## config.mk

```make
export PLATFORM = ihp-sg13g2
export DESIGN_NAME = branch_resolve
export DESIGN_NICKNAME = d
export VERILOG_FILES = /design/src/rtl/bru_pkg.sv /design/src/rtl/branch_cmp.sv /design/src/rtl/branch_resolve.sv
export SDC_FILE = /design/constraint.sdc
export NUM_CORES = 1
export LEC_CHECK = 0
export BUFFER_PORTS_ARGS = -buffer_cell sg13g2_buf_2
export CELL_PAD_IN_SITES_DETAIL_PLACEMENT = 1
export CELL_PAD_IN_SITES_GLOBAL_PLACEMENT = 2
export CORE_MARGIN = 25
export CORE_UTILIZATION = 30
export CTS_CLUSTER_DIAMETER = 80
export DETAILED_ROUTE_END_ITERATION = 8
export PLACE_DENSITY_LB_ADDON = 0.1
export SLEW_MARGIN = 15
export SYNTH_ARGS = -nofsm -noshare
export SYNTH_HDL_FRONTEND = slang
export SYNTH_SLANG_ARGS = --single-unit
export TNS_END_PERCENT = 50
```

## constraint.sdc

```tcl
create_clock -name clk -period 3.7 [get_ports clk]
set_input_delay 0.37 -clock clk [delete_from_list [all_inputs] [get_ports clk]]
set_output_delay 0.37 -clock clk [all_outputs]
set_load 0.03 [all_outputs]
```

## src/rtl/bru_pkg.sv

```systemverilog
// bru_pkg: shared funct3 codes, FSM state type and default width for the branch resolve unit
package bru_pkg;
    localparam int BRU_XLEN = 32;
    localparam logic [2:0] F3_BEQ  = 3'b000;
    localparam logic [2:0] F3_BNE  = 3'b001;
    localparam logic [2:0] F3_BLT  = 3'b100;
    localparam logic [2:0] F3_BGE  = 3'b101;
    localparam logic [2:0] F3_BLTU = 3'b110;
    localparam logic [2:0] F3_BGEU = 3'b111;
    typedef enum logic [1:0] {S_IDLE, S_REDIRECT, S_FLUSH} bru_state_t;
endpackage

```

## src/rtl/branch_cmp.sv

```systemverilog
// branch_cmp: combinational branch condition, target and fall-through evaluation
// in:  is_branch/is_jal/is_jalr kind, pc, imm, rs1, rs2, funct3
// out: taken (actual direction), target (pc+imm or (rs1+imm)&~1), fall_through (pc+4)
module branch_cmp
    import bru_pkg::*;
#(
    parameter int XLEN = BRU_XLEN
) (
    input  logic            is_branch,
    input  logic            is_jal,
    input  logic            is_jalr,
    input  logic [XLEN-1:0] pc,
    input  logic [XLEN-1:0] imm,
    input  logic [XLEN-1:0] rs1,
    input  logic [XLEN-1:0] rs2,
    input  logic [2:0]      funct3,
    output logic            taken,
    output logic [XLEN-1:0] target,
    output logic [XLEN-1:0] fall_through
);
    logic eq, lt, ltu, cond;
    assign eq  = rs1 == rs2;
    assign lt  = $signed(rs1) < $signed(rs2);
    assign ltu = rs1 < rs2;
    // funct3 010/011 are not branch conditions and resolve as not-taken
    assign cond = funct3 == F3_BEQ  ? eq   :
                  funct3 == F3_BNE  ? !eq  :
                  funct3 == F3_BLT  ? lt   :
                  funct3 == F3_BGE  ? !lt  :
                  funct3 == F3_BLTU ? ltu  :
                  funct3 == F3_BGEU ? !ltu : 1'b0;
    assign taken        = is_jal | is_jalr | (is_branch & cond);
    assign target       = is_jalr ? ((rs1 + imm) & ~XLEN'(1)) : pc + imm;
    assign fall_through = pc + XLEN'(4);
endmodule

```

## src/rtl/branch_resolve.sv

```systemverilog
// branch_resolve: EX/MEM branch resolution, predictor feedback and mispredict redirect/flush sequencing
// in:  clk, rst (async active-low), ex_* instruction/operands/prediction, stall
// out: mem_pc, mem_is_taken, t_addr, upd_valid, miss_predict, PCSrc, redirect_pc, flush
// BRU_PERF_CNT_EN: adds saturating perf_branches / perf_mispredicts counters
module branch_resolve
    import bru_pkg::*;
#(
    parameter int XLEN         = BRU_XLEN,
    parameter int FLUSH_CYCLES = 2
) (
    input  logic            clk,
    input  logic            rst,
    input  logic            ex_valid,
    input  logic            ex_is_branch,
    input  logic            ex_is_jal,
    input  logic            ex_is_jalr,
    input  logic [XLEN-1:0] ex_pc,
    input  logic [XLEN-1:0] ex_imm,
    input  logic [XLEN-1:0] ex_rs1,
    input  logic [XLEN-1:0] ex_rs2,
    input  logic [2:0]      ex_funct3,
    input  logic            ex_pred_taken,
    input  logic [XLEN-1:0] ex_pred_target,
    input  logic            stall,
    output logic [XLEN-1:0] mem_pc,
    output logic            mem_is_taken,
    output logic [XLEN-1:0] t_addr,
    output logic            upd_valid,
    output logic            miss_predict,
    output logic            PCSrc,
    output logic [XLEN-1:0] redirect_pc,
    output logic            flush
`ifdef BRU_PERF_CNT_EN
    ,
    output logic [31:0]     perf_branches,
    output logic [31:0]     perf_mispredicts
`endif
);
    localparam int CW = $clog2(FLUSH_CYCLES + 1);
    bru_state_t      state, state_nx;
    logic [CW-1:0]   cnt, cnt_nx;
    logic            taken, resolvable, mispred, load, resolve;
    logic [XLEN-1:0] target, fall_through;

    branch_cmp #(.XLEN(XLEN)) u_cmp (
        .is_branch    (ex_is_branch),
        .is_jal       (ex_is_jal),
        .is_jalr      (ex_is_jalr),
        .pc           (ex_pc),
        .imm          (ex_imm),
        .rs1          (ex_rs1),
        .rs2          (ex_rs2),
        .funct3       (ex_funct3),
        .taken        (taken),
        .target       (target),
        .fall_through (fall_through)
    );

    assign resolvable = ex_valid & (ex_is_branch | ex_is_jal | ex_is_jalr);
    assign mispred    = (taken != ex_pred_taken) | (taken & ex_pred_taken & (target != ex_pred_target));
    // outside IDLE the EX instruction is wrong-path, so nothing loads
    assign load       = !stall && state == S_IDLE;
    assign resolve    = load & resolvable;
    assign PCSrc      = state == S_REDIRECT;
    assign flush      = state != S_IDLE;

    always_ff @(posedge clk or negedge rst) begin
        if (!rst) begin
            state <= S_IDLE;
            cnt   <= '0;
        end else begin
            state <= state_nx;
            cnt   <= cnt_nx;
        end
    end

    // FLUSH lasts FLUSH_CYCLES-1 cycles after the single REDIRECT cycle
    always_comb begin
        state_nx = state;
        cnt_nx   = cnt;
        if (state == S_IDLE) begin
            state_nx = (resolve & mispred) ? S_REDIRECT : S_IDLE;
        end else if (state == S_REDIRECT) begin
            state_nx = FLUSH_CYCLES > 1 ? S_FLUSH : S_IDLE;
            cnt_nx   = CW'(FLUSH_CYCLES - 2);
        end else begin
            state_nx = cnt == '0 ? S_IDLE : S_FLUSH;
            cnt_nx   = cnt == '0 ? '0 : cnt - 1'b1;
        end
    end

    // strobes come only from a fresh load, so a stalled entry pulses once
    always_ff @(posedge clk or negedge rst) begin
        if (!rst) begin
            mem_pc       <= '0;
            mem_is_taken <= 1'b0;
            t_addr       <= '0;
            redirect_pc  <= '0;
            upd_valid    <= 1'b0;
            miss_predict <= 1'b0;
        end else begin
            upd_valid    <= resolve;
            miss_predict <= resolve & mispred;
            if (resolve) begin
                mem_pc       <= ex_pc;
                mem_is_taken <= taken;
                t_addr       <= target;
                redirect_pc  <= taken ? target : fall_through;
            end
        end
    end

`ifdef BRU_PERF_CNT_EN
    always_ff @(posedge clk or negedge rst) begin
        if (!rst) begin
            perf_branches    <= '0;
            perf_mispredicts <= '0;
        end else begin
            if (upd_valid && !(&perf_branches)) perf_branches <= perf_branches + 1'b1;
            if (upd_valid && miss_predict && !(&perf_mispredicts)) perf_mispredicts <= perf_mispredicts + 1'b1;
        end
    end
`endif
endmodule

```

## ihp-sg13g2_excerpts/config.mk

```make
# From ihp-sg13g2/config.mk (excerpt)
# The design's config.mk overrides what is set with ?=.
export DONT_USE_CELLS += \
sg13g2_lgcp_1 \
sg13g2_sighold \
sg13g2_slgcp_1 \
sg13g2_dfrbp_2
export MIN_ROUTING_LAYER    ?= Metal2
export MAX_ROUTING_LAYER    ?= Metal5
```

## ihp-sg13g2_excerpts/tech.lef

```lef
# From ihp-sg13g2/lef/sg13g2_tech.lef (excerpt)
LAYER Metal2
  TYPE ROUTING ;
  DIRECTION VERTICAL ;
  PITCH 0.48 ;
  WIDTH 0.20 ;
END Metal2
LAYER Metal3
  TYPE ROUTING ;
  DIRECTION HORIZONTAL ;
  PITCH 0.42 ;
  WIDTH 0.20 ;
END Metal3
LAYER Metal4
  TYPE ROUTING ;
  DIRECTION VERTICAL ;
  PITCH 0.48 ;
  WIDTH 0.20 ;
END Metal4
LAYER Metal5
  TYPE ROUTING ;
  DIRECTION HORIZONTAL ;
  PITCH 0.42 ;
  WIDTH 0.20 ;
END Metal5
# From ihp-sg13g2/lef/sg13g2_stdcell.lef (excerpt)
SITE CoreSite
  CLASS CORE ;
  SIZE 0.48 BY 3.78 ;
END CoreSite
```

## ihp-sg13g2_excerpts/setRC.tcl

```tcl
# From ihp-sg13g2/setRC.tcl (excerpt)
# kohm/um and pF/um, for estimates until the routed wires are extracted.
set_layer_rc -layer Metal2 -resistance 2.53519E-03 -capacitance 1.69121E-04
set_layer_rc -layer Metal3 -resistance 1.54329E-03 -capacitance 1.82832E-04
set_layer_rc -layer Metal4 -resistance 6.31424E-04 -capacitance 1.66454E-04
set_layer_rc -layer Metal5 -resistance 6.84051E-04 -capacitance 8.57431E-05
set_wire_rc -signal -resistance 2.07259E-03 -capacitance 1.73072E-04
set_wire_rc -clock -resistance 2.48603E-03 -capacitance 1.44812E-04
```

## ihp-sg13g2_excerpts/cells.lib

```liberty
/* An excerpt, not the whole library; the values are those that the flow read. Cells: for some kinds
   of gate, the type with the most instances after synthesis (run 1). Some cells of the worst setup
   path after synthesis (run 1) are included. Some of that path's arcs have their delay table, with
   only the index points near the path's slews and loads. Further tables are examples, with their
   first few index points only. Everything else is left out. */
/* ihp-sg13g2/lib/sg13g2_stdcell_typ_1p20V_25C.lib */
library (sg13g2_stdcell_typ_1p20V_25C) {
  delay_model : table_lookup;
  capacitive_load_unit (1,pf);
  leakage_power_unit : "1pW";
  time_unit : "1ns";
  voltage_unit : "1V";
  input_threshold_pct_fall : 50;
  input_threshold_pct_rise : 50;
  nom_temperature : 25;
  nom_voltage : 1.2;
  output_threshold_pct_fall : 50;
  output_threshold_pct_rise : 50;
  slew_lower_threshold_pct_fall : 20;
  slew_lower_threshold_pct_rise : 20;
  slew_upper_threshold_pct_fall : 80;
  slew_upper_threshold_pct_rise : 80;
  operating_conditions (sg13g2_stdcell_typ_1p20V_25C) {
    process : 1;
    temperature : 25;
    voltage : 1.2;
  }
  power_lut_template (POWER_7x7ds1) {
    variable_1 : input_transition_time;
    variable_2 : total_output_net_capacitance;
  }
  lu_table_template (TIMING_DELAY_7x7ds1) {
    variable_1 : input_net_transition;
    variable_2 : total_output_net_capacitance;
  }
  cell (sg13g2_a21oi_1) {
    area : 9.072;
    cell_leakage_power : 114.477;
    pin (Y) {
      direction : "output";
      function : "!((A1*A2)+B1)";
      timing () {
        related_pin : "A2";
        timing_sense : negative_unate;
        timing_type : combinational;
        cell_fall (TIMING_DELAY_7x7ds1) {
          index_1 ("0.0966, 0.174");
          index_2 ("0.001, 0.0234, 0.039");
          values ( \
            "0.0725252, 0.175583, 0.240124", \
            "0.0914559, 0.207923, 0.275062" \
          );
        }
      }
    }
    pin (A1) {
      direction : "input";
      capacitance : 0.00301392;
      rise_capacitance : 0.00298592;
      fall_capacitance : 0.00304192;
    }
    pin (A2) {
      direction : "input";
      capacitance : 0.00304949;
      rise_capacitance : 0.00309582;
      fall_capacitance : 0.00300316;
    }
    pin (B1) {
      direction : "input";
      capacitance : 0.00287829;
      rise_capacitance : 0.0029488;
      fall_capacitance : 0.00280779;
    }
  }
  cell (sg13g2_and2_1) {
    area : 9.072;
    pin (X) {
      direction : "output";
      function : "(A*B)";
      timing () {
        related_pin : "B";
        timing_sense : positive_unate;
        timing_type : combinational;
        cell_fall (TIMING_DELAY_7x7ds1) {
          index_1 ("0.0186, 0.0966");
          index_2 ("0.001, 0.0234");
          values ( \
            "0.0614448, 0.117965", \
            "0.0973659, 0.155017" \
          );
        }
      }
    }
    pin (A) {
      direction : "input";
      capacitance : 0.00254256;
      rise_capacitance : 0.00254437;
      fall_capacitance : 0.00254074;
    }
    pin (B) {
      direction : "input";
      capacitance : 0.00253612;
      rise_capacitance : 0.0025895;
      fall_capacitance : 0.00248274;
    }
  }
  cell (sg13g2_buf_4) {
    area : 14.5152;
    pin (X) {
      direction : "output";
      function : "A";
      timing () {
        related_pin : "A";
        timing_sense : positive_unate;
        timing_type : combinational;
        cell_rise (TIMING_DELAY_7x7ds1) {
          index_1 ("0.0966, 0.174");
          index_2 ("0.001, 0.0936, 0.156");
          values ( \
            "0.112562, 0.189354, 0.233147", \
            "0.142069, 0.221334, 0.264958" \
          );
        }
      }
    }
    pin (A) {
      direction : "input";
      capacitance : 0.00370215;
      rise_capacitance : 0.0038592;
      fall_capacitance : 0.00354511;
    }
  }
  cell (sg13g2_nand2_1) {
    area : 7.2576;
    cell_leakage_power : 81.2456;
    pin (Y) {
      direction : "output";
      function : "!(A*B)";
    }
    pin (A) {
      direction : "input";
      capacitance : 0.00288593;
      rise_capacitance : 0.00292764;
      fall_capacitance : 0.00284422;
    }
    pin (B) {
      direction : "input";
      capacitance : 0.00297812;
      rise_capacitance : 0.00309603;
      fall_capacitance : 0.0028602;
    }
  }
  cell (sg13g2_nand4_1) {
    area : 10.8864;
    pin (Y) {
      direction : "output";
      function : "!(A*B*C*D)";
      timing () {
        related_pin : "D";
        timing_sense : negative_unate;
        timing_type : combinational;
        cell_fall (TIMING_DELAY_7x7ds1) {
          index_1 ("0.0186, 0.0966, 0.174");
          index_2 ("0.001, 0.0234, 0.039");
          values ( \
            "0.0829563, 0.26089, 0.383439", \
            "0.108794, 0.289985, 0.412895", \
            "0.1265, 0.313436, 0.436884" \
          );
        }
      }
    }
    pin (A) {
      direction : "input";
      capacitance : 0.00287103;
      rise_capacitance : 0.00290247;
      fall_capacitance : 0.00283958;
    }
    pin (B) {
      direction : "input";
      capacitance : 0.00301034;
      rise_capacitance : 0.00310698;
      fall_capacitance : 0.00291369;
    }
    pin (C) {
      direction : "input";
      capacitance : 0.00302907;
      rise_capacitance : 0.00313842;
      fall_capacitance : 0.00291972;
    }
    pin (D) {
      direction : "input";
      capacitance : 0.00299934;
      rise_capacitance : 0.00312127;
      fall_capacitance : 0.00287742;
    }
  }
  cell (sg13g2_nor2_1) {
    area : 7.2576;
    cell_leakage_power : 82.9235;
    pin (Y) {
      direction : "output";
      function : "!(A+B)";
    }
    pin (A) {
      direction : "input";
      capacitance : 0.00304068;
      rise_capacitance : 0.00301218;
      fall_capacitance : 0.00306918;
    }
    pin (B) {
      direction : "input";
      capacitance : 0.00291906;
      rise_capacitance : 0.00299277;
      fall_capacitance : 0.00284534;
    }
  }
  cell (sg13g2_nor3_1) {
    area : 9.072;
    pin (Y) {
      direction : "output";
      function : "!(A+B+C)";
      timing () {
        related_pin : "B";
        timing_sense : negative_unate;
        timing_type : combinational;
        cell_fall (TIMING_DELAY_7x7ds1) {
          index_1 ("0.0186, 0.0966, 0.174");
          index_2 ("0.001, 0.0234, 0.039");
          values ( \
            "0.0273602, 0.0768107, 0.110157", \
            "0.0555303, 0.123415, 0.159222", \
            "0.071386, 0.158705, 0.200644" \
          );
        }
      }
    }
    pin (A) {
      direction : "input";
      capacitance : 0.00301098;
      rise_capacitance : 0.00297013;
      fall_capacitance : 0.00305182;
    }
    pin (B) {
      direction : "input";
      capacitance : 0.00302226;
      rise_capacitance : 0.00301265;
      fall_capacitance : 0.00303188;
    }
    pin (C) {
      direction : "input";
      capacitance : 0.00289876;
      rise_capacitance : 0.00297618;
      fall_capacitance : 0.00282134;
    }
  }
  cell (sg13g2_o21ai_1) {
    area : 9.072;
    cell_leakage_power : 126.64;
    pin (Y) {
      direction : "output";
      function : "!((A1+A2)*B1)";
      internal_power () {
        related_pin : "B1";
        rise_power (POWER_7x7ds1) {
          index_1 ("0.0186, 0.0966, 0.174");
          index_2 ("0.001, 0.0234, 0.039");
          values ( \
            "0.00172614, 0.00224959, 0.00224182", \
            "0.00156982, 0.00200902, 0.00204874", \
            "0.00172095, 0.00186158, 0.00200056" \
          );
        }
      }
    }
    pin (A1) {
      direction : "input";
      capacitance : 0.00337155;
      rise_capacitance : 0.00346418;
      fall_capacitance : 0.00327892;
    }
    pin (A2) {
      direction : "input";
      capacitance : 0.0033406;
      rise_capacitance : 0.00352754;
      fall_capacitance : 0.00315366;
    }
    pin (B1) {
      direction : "input";
      capacitance : 0.00320963;
      rise_capacitance : 0.00329962;
      fall_capacitance : 0.00311964;
    }
  }
  cell (sg13g2_or3_1) {
    area : 12.7008;
    pin (X) {
      direction : "output";
      function : "(A+B+C)";
      timing () {
        related_pin : "A";
        timing_sense : positive_unate;
        timing_type : combinational;
        cell_fall (TIMING_DELAY_7x7ds1) {
          index_1 ("0.0186, 0.0966");
          index_2 ("0.001, 0.0234");
          values ( \
            "0.132965, 0.207909", \
            "0.159973, 0.235072" \
          );
        }
      }
    }
    pin (A) {
      direction : "input";
      capacitance : 0.00259423;
      rise_capacitance : 0.00260481;
      fall_capacitance : 0.00258366;
    }
    pin (B) {
      direction : "input";
      capacitance : 0.00252763;
      rise_capacitance : 0.00256438;
      fall_capacitance : 0.00249088;
    }
    pin (C) {
      direction : "input";
      capacitance : 0.00240308;
      rise_capacitance : 0.00249939;
      fall_capacitance : 0.00230678;
    }
  }
}
```

# == Use of the excerpt's cells after synthesis (run 1) ==
# synth_cells_by_type
cell_type,n,total_area_um2
nand2_1,174,1262.8
o21ai_1,158,1433.4
nor2_1,121,878.2
a21oi_1,113,1025.1
nor3_1,56,508.0
nand4_1,30,326.6
and2_1,28,254.0
buf_4,24,348.4
or3_1,16,203.2
other types (31),875,13960.9
all cells,1595,20200.6

# == Slew, load and delay along the worst setup path after synthesis (run 1) ==
# OpenSTA, ideal clock, no wires.
# synth_path_start
kind,input -> register
port_arrival_ns,0.3700
# synth_arcs
cell_type,pins,edge_in_out,input_slew_ns,fanout,output_load_pF,cell_delay_ns
buf_4,A -> X,fall -> fall,0.0000,9,0.0318,0.0748
and2_1,B -> X,fall -> fall,0.0383,2,0.0061,0.0835
a221oi_1,B2 -> Y,fall -> rise,0.0306,2,0.0062,0.1582
a22oi_1,A2 -> Y,rise -> fall,0.1466,1,0.0036,0.1043
buf_4,A -> X,fall -> fall,0.0616,6,0.0170,0.0943
and3_1,B -> X,fall -> fall,0.0294,2,0.0086,0.0904
nor4_2,C -> Y,fall -> rise,0.0391,1,0.0039,0.1149
buf_4,A -> X,rise -> rise,0.0967,9,0.0258,0.1332
a221oi_1,A2 -> Y,rise -> fall,0.0454,2,0.0089,0.1023
nor4_2,A -> Y,fall -> rise,0.1045,4,0.0126,0.2079
nor3_1,B -> Y,rise -> fall,0.1685,1,0.0026,0.0763
or3_1,A -> X,fall -> fall,0.0488,1,0.0084,0.1683
buf_8,A -> X,fall -> fall,0.0506,6,0.0195,0.0848
a221oi_1,A1 -> Y,fall -> rise,0.0240,1,0.0027,0.1236
buf_2,A -> X,rise -> rise,0.1044,4,0.0120,0.1130
a22oi_1,A2 -> Y,rise -> fall,0.0396,1,0.0022,0.0616
nand3b_1,A_N -> Y,fall -> fall,0.0506,1,0.0058,0.1188
nor4_2,A -> Y,fall -> rise,0.0771,1,0.0031,0.1431
nand4_1,D -> Y,rise -> fall,0.0928,1,0.0056,0.1451
nor4_2,C -> Y,fall -> rise,0.1029,1,0.0031,0.1293
nand4_1,D -> Y,rise -> fall,0.0957,1,0.0028,0.1229
a221oi_1,C1 -> Y,fall -> rise,0.0727,1,0.0031,0.0964
a21oi_1,A2 -> Y,rise -> fall,0.1088,1,0.0014,0.0775
# synth_path_end
t_arrival_ns,2.9945
required_ns,3.5751
slack_ns,0.5806

==> impl_metrics.yaml, run 1 <==
yosys:
  synth_commonest_cells: "nand2_1, o21ai_1, nor2_1"
  synth.top_cell.area_share_pct: 24.74
  synth_top_area_cell: "dfrbpq_1"
  ys_types: 40
  ys_warn_count: 1
  synth_cells: 1595
  ys_seq_area_share_pct: 24.74
  synth_most_common_cell: "nand2_1"
  synthFlopType: "dfrbpq_1"
  ys_seq_elements: 102
  syn_area_um2: 20200
  syn_area_per_cell_um2: 12.67
  ys_top_cells_by_area: "dfrbpq_1, xnor2_1, o21ai_1, nand2_1, a21oi_1"
  syn_nets: 1766
global_route:
  grt_pass1_vias: 12950
  antenna_found_initial: 0
  grt.overflow.total: 0
  grt_pass1_wl_um: 97780
  grt_max_degree: 17
  grtUsageTotal_pct: 9.183
worst_hold_path:
  worstHoldStart: "ex_pc[31]"
  min_path_type: "input port to flop"
setup_path:
  r2r_start: "state[1]$_DFF_PN0_"
  crit_type: "input port to flop"
  cp_top_family: "compound AO/OA/AOI/OAI gates"
  crit_required_ns: 3.91
  cp.buffers_inverters: 6
  worst_ep_arrival_time_ns: 3.55
  cp-end-kind: "flop"
  slowest_stage: "a221oi_1"
  crit_start: "ex_imm[0]"
  path_cells: "buf_2 > buf_1 > a221oi_1 > nor3_2 > o21ai_1 > buf_2 > nand2_2 > a21o_1 > a221oi_1 > buf_1 > o21ai_1 > a221oi_1 > or3_2 > buf_1 > nand3_1 > and4_1 > buf_1 > a22oi_1 > nor4_2 > a221oi_1 > nand4_1 > xor2_1 > xor2_1 > a21oi_1"
  slowest_delay_ns: 0.25
  crit_fanout: 6
  crit_path_start_kind: "input port"
clock_tree:
  clock_latency_ns: 0.33
  htree_levels: 4
  root_buffer: "buf_8"
  hold_buffers: 0
  clock-sinks: 102
  postCtsSetupBuffers: 0
  cts_made_buffers: 17
  cts_buffer_depth: 2
  cts_resized: 0
  cts_tree: "built"
  clkSlewWorstSetupHoldPaths_ns: 0.03
detailed_routing:
  vias: 11900
  drt-initial-drc-count: 600
  drt-metal2-wl_um: 33880
  drt-vias-per-instance: 6.222
  routed_wl_um: 67810
  wl_per_cell_um: 35.45
  firstDrtPassIters: 4
  ant_nets: 0
  metal4_length_um: 1167
  wl_metal3_um: 32760
  drc: 0
sta:
  rsz0062_at_grt: "false"
  finalClockSkew_ns: 0.03128
  maxSlewViolCount: 0
  fin_ws_ns: 0.3627
  post-route-min-period_ns: 3.337
  hold_viol: 0
  period_share_pct: 90.20
  max_slew_margin_pct: 84.09
  setup_violations: 0
  tns_ns: 0
  tightest_slew_ns: 0.3990
  drv_fanout: 1
  fmax_ghz: 0.2996
placed_design:
  dp_slack_ns: -0.06463
  dpl.hpwl_um: 59090
  io_buffer_count: 271
  place_area_um2: 22320
  dp_cells: 1886
  finalWeightedCongestion: 0.5383
power:
  powerDensity_nw_per_um2: 240.7
  peakVddDrop_mv: 5.836
  cellLeakagePower_nw: 2640
outcome:
  violations: "max-fanout violations"
  status: "finished, violations left"
floorplan:
  die_w_um: 309.5
  ios: 272
  core_area_um2: 66500
  start_util_pct: 30.38
  num_rows: 68
  nWellTaps: 0
  fp.dieH_um: 309.5
  die_area_um2: 95790
layout:
  drive_above_1_share_pct: 17.88
  finalNonFillerCells: 1913
  fin_area_um2: 23120
  fill_cells: 5068
  fin_nets: 2076
  synthToLayoutAreaGrowth_pct: 14.44
  fin_util_pct: 34.76
  antenna_cells: 0
job:
  cap_violations: 0
registers in the layout, indices dropped and copies added, names as in the netlist:
register and cells:
mem_pc 32, cnt 2, upd_valid 1, mem_is_taken 1
t_addr 32, redirect_pc 32, miss_predict 1, state 1
logic make-up after synthesis:
| kind of cell | count (synthesis) | share of synthesized area (%) |
|---|---|---|
| flip-flops | 102 | 24.74 |
| XOR/XNOR | 156 | 11.21 |
| AND/OR/NAND/NOR | 650 | 28.99 |
| multiplexers | 44 | 3.952 |
| buffers and inverters | 267 | 12.13 |
| AO/OA/AOI/OAI | 376 | 18.98 |
worst paths after layout:
path | to | slack, ns | cells after the start
min in group asynchronous | mem_pc[24]$_DFFE_PN0P_ | 0.34 | 1
max in group asynchronous | mem_pc[8]$_DFFE_PN0P_ | 2.49 | 4
worst min-delay path | mem_pc[31]$_DFFE_PN0P_ | 0.27 | 2
worst max register to register | mem_pc[3]$_DFFE_PN0P_ | 2.00 | 6
worst max-delay path | miss_predict$_DFF_PN0_ | 0.36 | 24
worst min register to register | t_addr[2]$_DFFE_PN0P_ | 0.28 | 2
metal layers:
layer   share of wire [%]  up-vias  global-route usage, %
Metal3                 48      157                  16.16
Metal2                 50     5604                  20.84
Metal1                  -     6142                      -
Metal5                  0        -                      0
Metal4                1.7        0                 0.1617
power breakdown:
part,total [W],internal (W),switching [W]
clock network,0.00105,0.000659,0.000385
logic,0.00215,0.000782,0.00137
registers,0.00237,0.00219,0.000180
total,0.00557,0.00363,0.00193
layout by cell type (no fill, tap or decap), types with 11 or more instances in the layout:
master	Yosys	layout
nand4_1	30	30
a221oi_1	47	47
nor2b_1	22	22
o21ai_1	158	158
nor2_1	121	121
a21o_1	31	31
mux2_1	44	44
buf_2	37	284
nand3_1	60	60
and3_1	18	18
and2_1	28	28
inv_1	67	77
buf_1	109	189
or2_1	34	34
a21oi_1	113	113
and4_1	11	11
dfrbpq_1	102	102
xor2_1	48	48
buf_16	1	16
nor4_1	15	15
or3_1	16	16
nor3_1	56	56
xnor2_1	108	108
a22oi_1	25	25
nand2_1	174	174
nand2b_1	29	29
layout make-up:
type                    count  area [µm²]  area share [%]
clock inverters            10       54.43          0.2354
inverters                  74       419.1           1.813
clock buffers              17       749.3           3.241
repair buffers            484        4144           17.92
flip-flops and latches    102        4997           21.61
multi-input cells        1226       12760           55.17
through the flow:
| stage | hold slack (ns) | total power, W |
|---|---|---|
| after floorplan | 0.2640 | 0.003690 |
| after global placement | 0.2718 | 0.004568 |
| after detailed placement | 0.2788 | 0.004585 |
| after CTS | 0.2309 | 0.005648 |
| after global routing | 0.1708 | 0.005907 |
| final | 0.2672 | 0.005565 |
Note: power is estimated with default switching activity, not from simulation.
==> run 2, diff against run 1 <==
--- a/config.mk
+++ b/config.mk
@@ -8,6 +8,7 @@
 export BUFFER_PORTS_ARGS = -buffer_cell sg13g2_buf_2
 export CELL_PAD_IN_SITES_DETAIL_PLACEMENT = 1
 export CELL_PAD_IN_SITES_GLOBAL_PLACEMENT = 2
+export CORE_ASPECT_RATIO = 0.7
 export CORE_MARGIN = 25
 export CORE_UTILIZATION = 30
 export CTS_CLUSTER_DIAMETER = 80
==> constraint.sdc (replaced) <==
create_clock -name clk -period 3 [get_ports clk]
set_input_delay 0.3 -clock clk [delete_from_list [all_inputs] [get_ports clk]]
set_output_delay 0.3 -clock clk [all_outputs]
set_load 0.03 [all_outputs]
==> run 2 against run 1 <==
Effect of this change:
- global-route usage up 0.59 points
- the flow finishes with violations (max-fanout violations, negative setup slack)
- register-to-register slack worse by 0.61 ns
- worst setup slack worse by 0.77 ns
- utilization up 4.7 points
- largest power group unchanged
- first-iteration DRC count down 2.7%
- highest routed layer is now Metal5
- critical endpoint unchanged
- wire length up 8.2%
- sequential power up 24%
- power up 29%
- combinational power up 36%
- sequential share of layout area down 2.6 points
==> impl_metrics.yaml, run 2 (synthesis results as in run 1) <==
outcome:
  status: "finished, violations left"
  violations: "max-fanout violations, negative setup slack"
sta:
  fmax_ghz: 0.2934
  hold_viol: 0
  rsz0062_at_grt: "true"
  period_share_pct: 113.6
  fin_ws_ns: -0.4082
  drv_fanout: 1
  maxSlewViolCount: 0
  max_slew_margin_pct: 86.05
  tightest_slew_ns: 0.3499
  setup_violations: 10
  finalClockSkew_ns: 0.01365
  post-route-min-period_ns: 3.408
setup_path:
  crit_type: "input port to flop"
  crit_fanout: 5
  r2r_end: "t_addr[22]$_DFFE_PN0P_"
  r2r_start: "state[1]$_DFF_PN0_"
  cp-end-kind: "flop"
  cp.buffers_inverters: 7
  worst_ep_arrival_time_ns: 3.52
  r2r.worst_path.cells: 8
  crit_required_ns: 3.12
  slowest_stage: "nor4_2"
  rrSetupSlack_ns: 1.39
  crit_path_frequent_cell: "nor4_2"
  slowest_delay_ns: 0.27
  crit_path_start_kind: "input port"
  cp_top_family: "simple AND/OR/NAND/NOR gates"
clock_tree:
  hold_buffers: 0
  root_buffer: "buf_16"
  clock_latency_ns: 0.24
  clkSlewWorstSetupHoldPaths_ns: 0.03
  clock-sinks: 102
  cts_buffer_depth: 2
  htree_levels: 4
  cts_tree: "built"
  cts_made_buffers: 17
global_route:
  grtUsageTotal_pct: 9.774
  grt.overflow.total: 0
  grt_max_degree: 17
  grt_pass1_wl_um: 107700
  grt_pass1_vias: 14280
  antenna_found_initial: 0
placed_design:
  finalWeightedCongestion: 0.5460
  dp_cells: 2164
  dpl.hpwl_um: 62710
  io_buffer_count: 271
layout:
  drive_above_1_share_pct: 19.02
  fin_util_pct: 39.49
  fin_nets: 2424
  fill_cells: 5121
  layout_common_cells: "buf_1, buf_2, nand2_1"
  synthToLayoutAreaGrowth_pct: 30.38
  finalNonFillerCells: 2261
  antenna_cells: 0
  reg_top3: "mem_pc: 32 flops, redirect_pc: 32 flops, t_addr: 32 flops"
  mostFrequentLayoutCell: "buf_1"
power:
  peakVddDrop_mv: 5.317
  powerDensity_nw_per_um2: 272.6
  cellLeakagePower_nw: 2445
floorplan:
  die_w_um: 360.2
  nWellTaps: 0
  fp.dieH_um: 267.1
  start_util_pct: 30.28
  ios: 272
  num_rows: 57
  core_area_um2: 66710
  die_area_um2: 96200
detailed_routing:
  routed_wl_um: 73360
  wl_metal3_um: 36030
  vias: 13190
  top_layer: "Metal5"
  drt-vias-per-instance: 5.834
  drt-initial-drc-count: 584
  drt-metal2-wl_um: 36450
  ant_nets: 0
  drc: 0
  firstDrtPassIters: 5
  metal4_length_um: 847
  wl_per_cell_um: 32.44
worst_hold_path:
  worstHoldStart: "redirect_pc[7]$_DFFE_PN0P_"
  min_path_type: "flop to flop"
  whs_path_depth: 2
  hold_end: "redirect_pc[7]$_DFFE_PN0P_"
job:
  cap_violations: 0
==> run 2: cell count changes in the layout (fill, tap and decap cells not counted), sizes merged <==
cell / delta
buf: +348
==> run 2: area by class of cell <==
cell class | count | area, µm² | area share [%]
clock buffers | 17 | 771.1 | 2.928
clock inverters | 10 | 54.43 | 0.2067
inverters | 74 | 419.1 | 1.591
multi-input cells | 1226 | 12920 | 49.05
flip-flops and latches | 102 | 4997 | 18.97
repair buffers | 832 | 7180 | 27.26
==> run 2: worst reg2reg max path, stage delays in order (launching register included) <==
cell and delay, ns:
dfrbpq_1 0.19, nor2_1 0.18, nand4_1 0.14, buf_2 0.17, buf_1 0.15, buf_1 0.17
buf_1 0.17, buf_1 0.17, o21ai_1 0.13
==> run 2: how the worst max path moves through the flow <==
stage / from / slack, ns / endpoint / depth (start not counted)
after floorplan: ex_pc[5] / -0.02 / miss_predict$_DFF_PN0_ / 23
after global placement: ex_imm[0] / -0.93 / miss_predict$_DFF_PN0_ / 23
after detailed placement: ex_imm[0] / -0.92 / miss_predict$_DFF_PN0_ / 23
after CTS: ex_imm[1] / -0.39 / miss_predict$_DFF_PN0_ / 24
after global routing: ex_imm[0] / -0.66 / miss_predict$_DFF_PN0_ / 24
final: ex_imm[1] / -0.41 / miss_predict$_DFF_PN0_ / 25
==> run 2: repair_timing <==
action                                  in CTS  in global routing
setup buffers                               84                 16
endpoints found under the setup margin       9                 19
gates resized for setup                     26                 38
hold endpoints to repair                     0                  0
pin swaps                                   43                 49
==> run 2: report_power, final <==
group / switching [W] / internal, W / total [W]
combinational: 0.00180 / 0.00113 / 0.00293
sequential: 0.000240 / 0.00270 / 0.00294
clock: 0.000474 / 0.000829 / 0.00130
total: 0.00252 / 0.00466 / 0.00718
==> run 2: per-stage QoR <==
step | hold slack (ns) | power, W | setup TNS, ns | setup slack [ns] | instance area, µm²
5_1_grt | 0.2269 | 0.007602 | -3.543 | -0.6606 | 26340
4_1_cts | 0.2112 | 0.007242 | -2.696 | -0.3924 | 26190
3_5_place_dp | 0.2773 | 0.005825 | -6.093 | -0.9246 | 24580
3_3_place_gp | 0.2732 | 0.005781 | -5.101 | -0.9329 | 24580
6_report | 0.2802 | 0.007181 | -1.595 | -0.4082 | 26340
2_1_floorplan | 0.2640 | 0.004551 | -0.01993 | -0.01993 | 20200
==> run 2: layer usage <==
metal	up-vias	global-route usage, %
Metal5	-	0
Metal2	6199	21.90
Metal4	4	0.03470
Metal1	6835	-
Metal3	152	17.53
==> run 3, diff against run 2 <==
--- a/config.mk
+++ b/config.mk
@@ -5,6 +5,7 @@
 export SDC_FILE = /design/constraint.sdc
 export NUM_CORES = 1
 export LEC_CHECK = 0
+export ABC_AREA = 0
 export BUFFER_PORTS_ARGS = -buffer_cell sg13g2_buf_2
 export CELL_PAD_IN_SITES_DETAIL_PLACEMENT = 1
 export CELL_PAD_IN_SITES_GLOBAL_PLACEMENT = 2
@@ -13,7 +14,9 @@
 export CORE_UTILIZATION = 30
 export CTS_CLUSTER_DIAMETER = 80
 export DETAILED_ROUTE_END_ITERATION = 8
+export HOLD_SLACK_MARGIN = 0.12
 export PLACE_DENSITY_LB_ADDON = 0.1
+export SETUP_SLACK_MARGIN = 0.2
 export SLEW_MARGIN = 15
 export SYNTH_ARGS = -nofsm -noshare
 export SYNTH_HDL_FRONTEND = slang
==> run 3 against run 2 <==
Effect of this change:
- the flow still finishes with violations (max-fanout violations, negative setup slack)
- worst hold slack improved by 0.0013 ns
- combinational power is 1% higher
- global-route usage fell by 0.074 points
- flip-flop and latch count is the same
- via count is 0.36% lower
- clock power about the same
- critical path depth up 17
- count of clock-buffer cells in the layout stayed put
- first-iteration DRC count down 5.3%
- sequential power hardly changed
- cell count down 0.62%
- critical path type unchanged
- critical endpoint is now redirect_pc[9]$_DFFE_PN0P_
- largest power group is now combinational logic
==> impl_metrics.yaml, run 3 (synthesis results as in run 1) <==
floorplan:
  die_area_um2: 96200
  fp.dieH_um: 267.1
  core_area_um2: 66710
  die_w_um: 360.2
  nWellTaps: 0
  num_rows: 57
  ios: 272
  start_util_pct: 30.28
sta:
  finalClockSkew_ns: 0.01366
  rsz0062_at_grt: "true"
  hold_viol: 0
  fmax_ghz: 0.2789
  fin_ws_ns: -0.5853
  tns_ns: -2.621
  post-route-min-period_ns: 3.585
  maxSlewViolCount: 0
  drv_fanout: 1
  setup_violations: 11
  period_share_pct: 119.5
  max_slew_margin_pct: 85.76
  tightest_slew_ns: 0.3571
placed_design:
  place_area_um2: 24440
  io_buffer_count: 271
  dpl.hpwl_um: 62150
  finalWeightedCongestion: 0.5362
layout:
  fin_nets: 2410
  synthToLayoutAreaGrowth_pct: 32.23
  layout_common_cells: "buf_1, buf_2, nand2_1"
  drive_above_1_share_pct: 21.36
  fin_area_um2: 26710
  reg_top3: "mem_pc: 32 flops, redirect_pc: 32 flops, t_addr: 32 flops"
  antenna_cells: 0
  mostFrequentLayoutCell: "buf_1"
clock_tree:
  hold_buffers: 0
  root_buffer: "buf_16"
  clkSlewWorstSetupHoldPaths_ns: 0.03
  htree_levels: 4
  cts_tree: "built"
  clock-sinks: 102
  clock_latency_ns: 0.24
  cts_buffer_depth: 2
  cts_made_buffers: 17
global_route:
  grt_pass1_wl_um: 107300
  grtUsageTotal_pct: 9.700
  grt.overflow.total: 0
  grt_max_degree: 17
  antenna_found_initial: 0
  grt_pass1_vias: 14230
detailed_routing:
  drc: 0
  drt-initial-drc-count: 553
  drt-vias-per-instance: 5.849
  wl_per_cell_um: 32.59
  routed_wl_um: 73230
  ant_nets: 0
  firstDrtPassIters: 4
  vias: 13140
setup_path:
  crit_type: "input port to flop"
  crit_required_ns: 3.10
  slowest_delay_ns: 0.19
  cp-end-kind: "flop"
  slowest_stage: "a221oi_1"
  crit_path_frequent_cell: "buf_1"
  crit_fanout: 4
  crit_path_start_kind: "input port"
  worst_ep_arrival_time_ns: 3.68
  rrSetupSlack_ns: 1.44
worst_hold_path:
  min_path_type: "flop to flop"
outcome:
  status: "finished, violations left"
  violations: "max-fanout violations, negative setup slack"
job:
  cap_violations: 0
power:
  peakVddDrop_mv: 5.301
  powerDensity_nw_per_um2: 271.4
  cellLeakagePower_nw: 2443
  power_w: 0.007249
[run 3: changes by cell type in the layout (fill, tap and decap cells not counted), sizes merged]
cell,previous run,this run
buf,849,835
[run 3: what timing repair did]
action / in CTS / in global routing
pin swaps: 78 / 63
setup buffers: 54 / 20
endpoints found under the setup margin: 13 / 40
gates resized for setup: 70 / 70
[run 3: layout make-up]
type | instances | area, µm²
Clock inverter | 10 | 54.43
Sequential cell | 102 | 4997
Timing Repair Buffer | 818 | 7444
Multi-Input combinational cell | 1226 | 13020
Inverter | 74 | 420.9
Clock buffer | 17 | 771.1
Fill cell | 5076 | 39990
[run 3: path summary, 6_finish.rpt]
check	start	end	cells after the start
worst min-delay path	t_addr[25]$_DFFE_PN0P_	t_addr[25]$_DFFE_PN0P_	2
worst max-delay path	ex_imm[5]	redirect_pc[9]$_DFFE_PN0P_	42
max in group asynchronous	rst	redirect_pc[7]$_DFFE_PN0P_	3
worst max register to register	state[1]$_DFF_PN0_	mem_pc[13]$_DFFE_PN0P_	6
worst min register to register	t_addr[25]$_DFFE_PN0P_	t_addr[25]$_DFFE_PN0P_	2
min in group asynchronous	rst	mem_pc[11]$_DFFE_PN0P_	2
[run 3: metrics by stage]
step	cells	hold WS [ns]	util (%)	setup slack, ns
after floorplan	1595	0.2640	-	0.05853
after global placement	2146	0.2731	36.63	-0.9919
after detailed placement	2146	0.2769	36.63	-0.9809
after CTS	2227	0.2073	39.22	-0.2212
after global routing	2247	0.2303	40.04	-0.7384
final	2247	0.2814	40.04	-0.5853
[run 3: per-layer routing]
metal,vias to the layer above,track usage (%),routed length [µm]
Metal1,6817,-,-
Metal2,6136,21.38,35660
Metal3,187,17.59,36240
Metal4,2,0.1388,1283
Metal5,-,0,50
[run 3: power breakdown]
part	internal [W]	total (W)	switching (W)
Combinational	0.00117	0.00297	0.00180
Sequential	0.00270	0.00295	0.000251
Clock	0.000829	0.00133	0.000495
Total	0.00470	0.00725	0.00254
[run 3: critical path, delay by kind of cell]
| family | cells | cell delay, ns |
|---|---|---|
| AOI/OAI and AO/OA | 8 | 0.78 |
| and+or+nand+nor | 2 | 0.20 |
| buffers and inverters | 31 | 2.24 |
| xor gates and xnor gates | 1 | 0.12 |
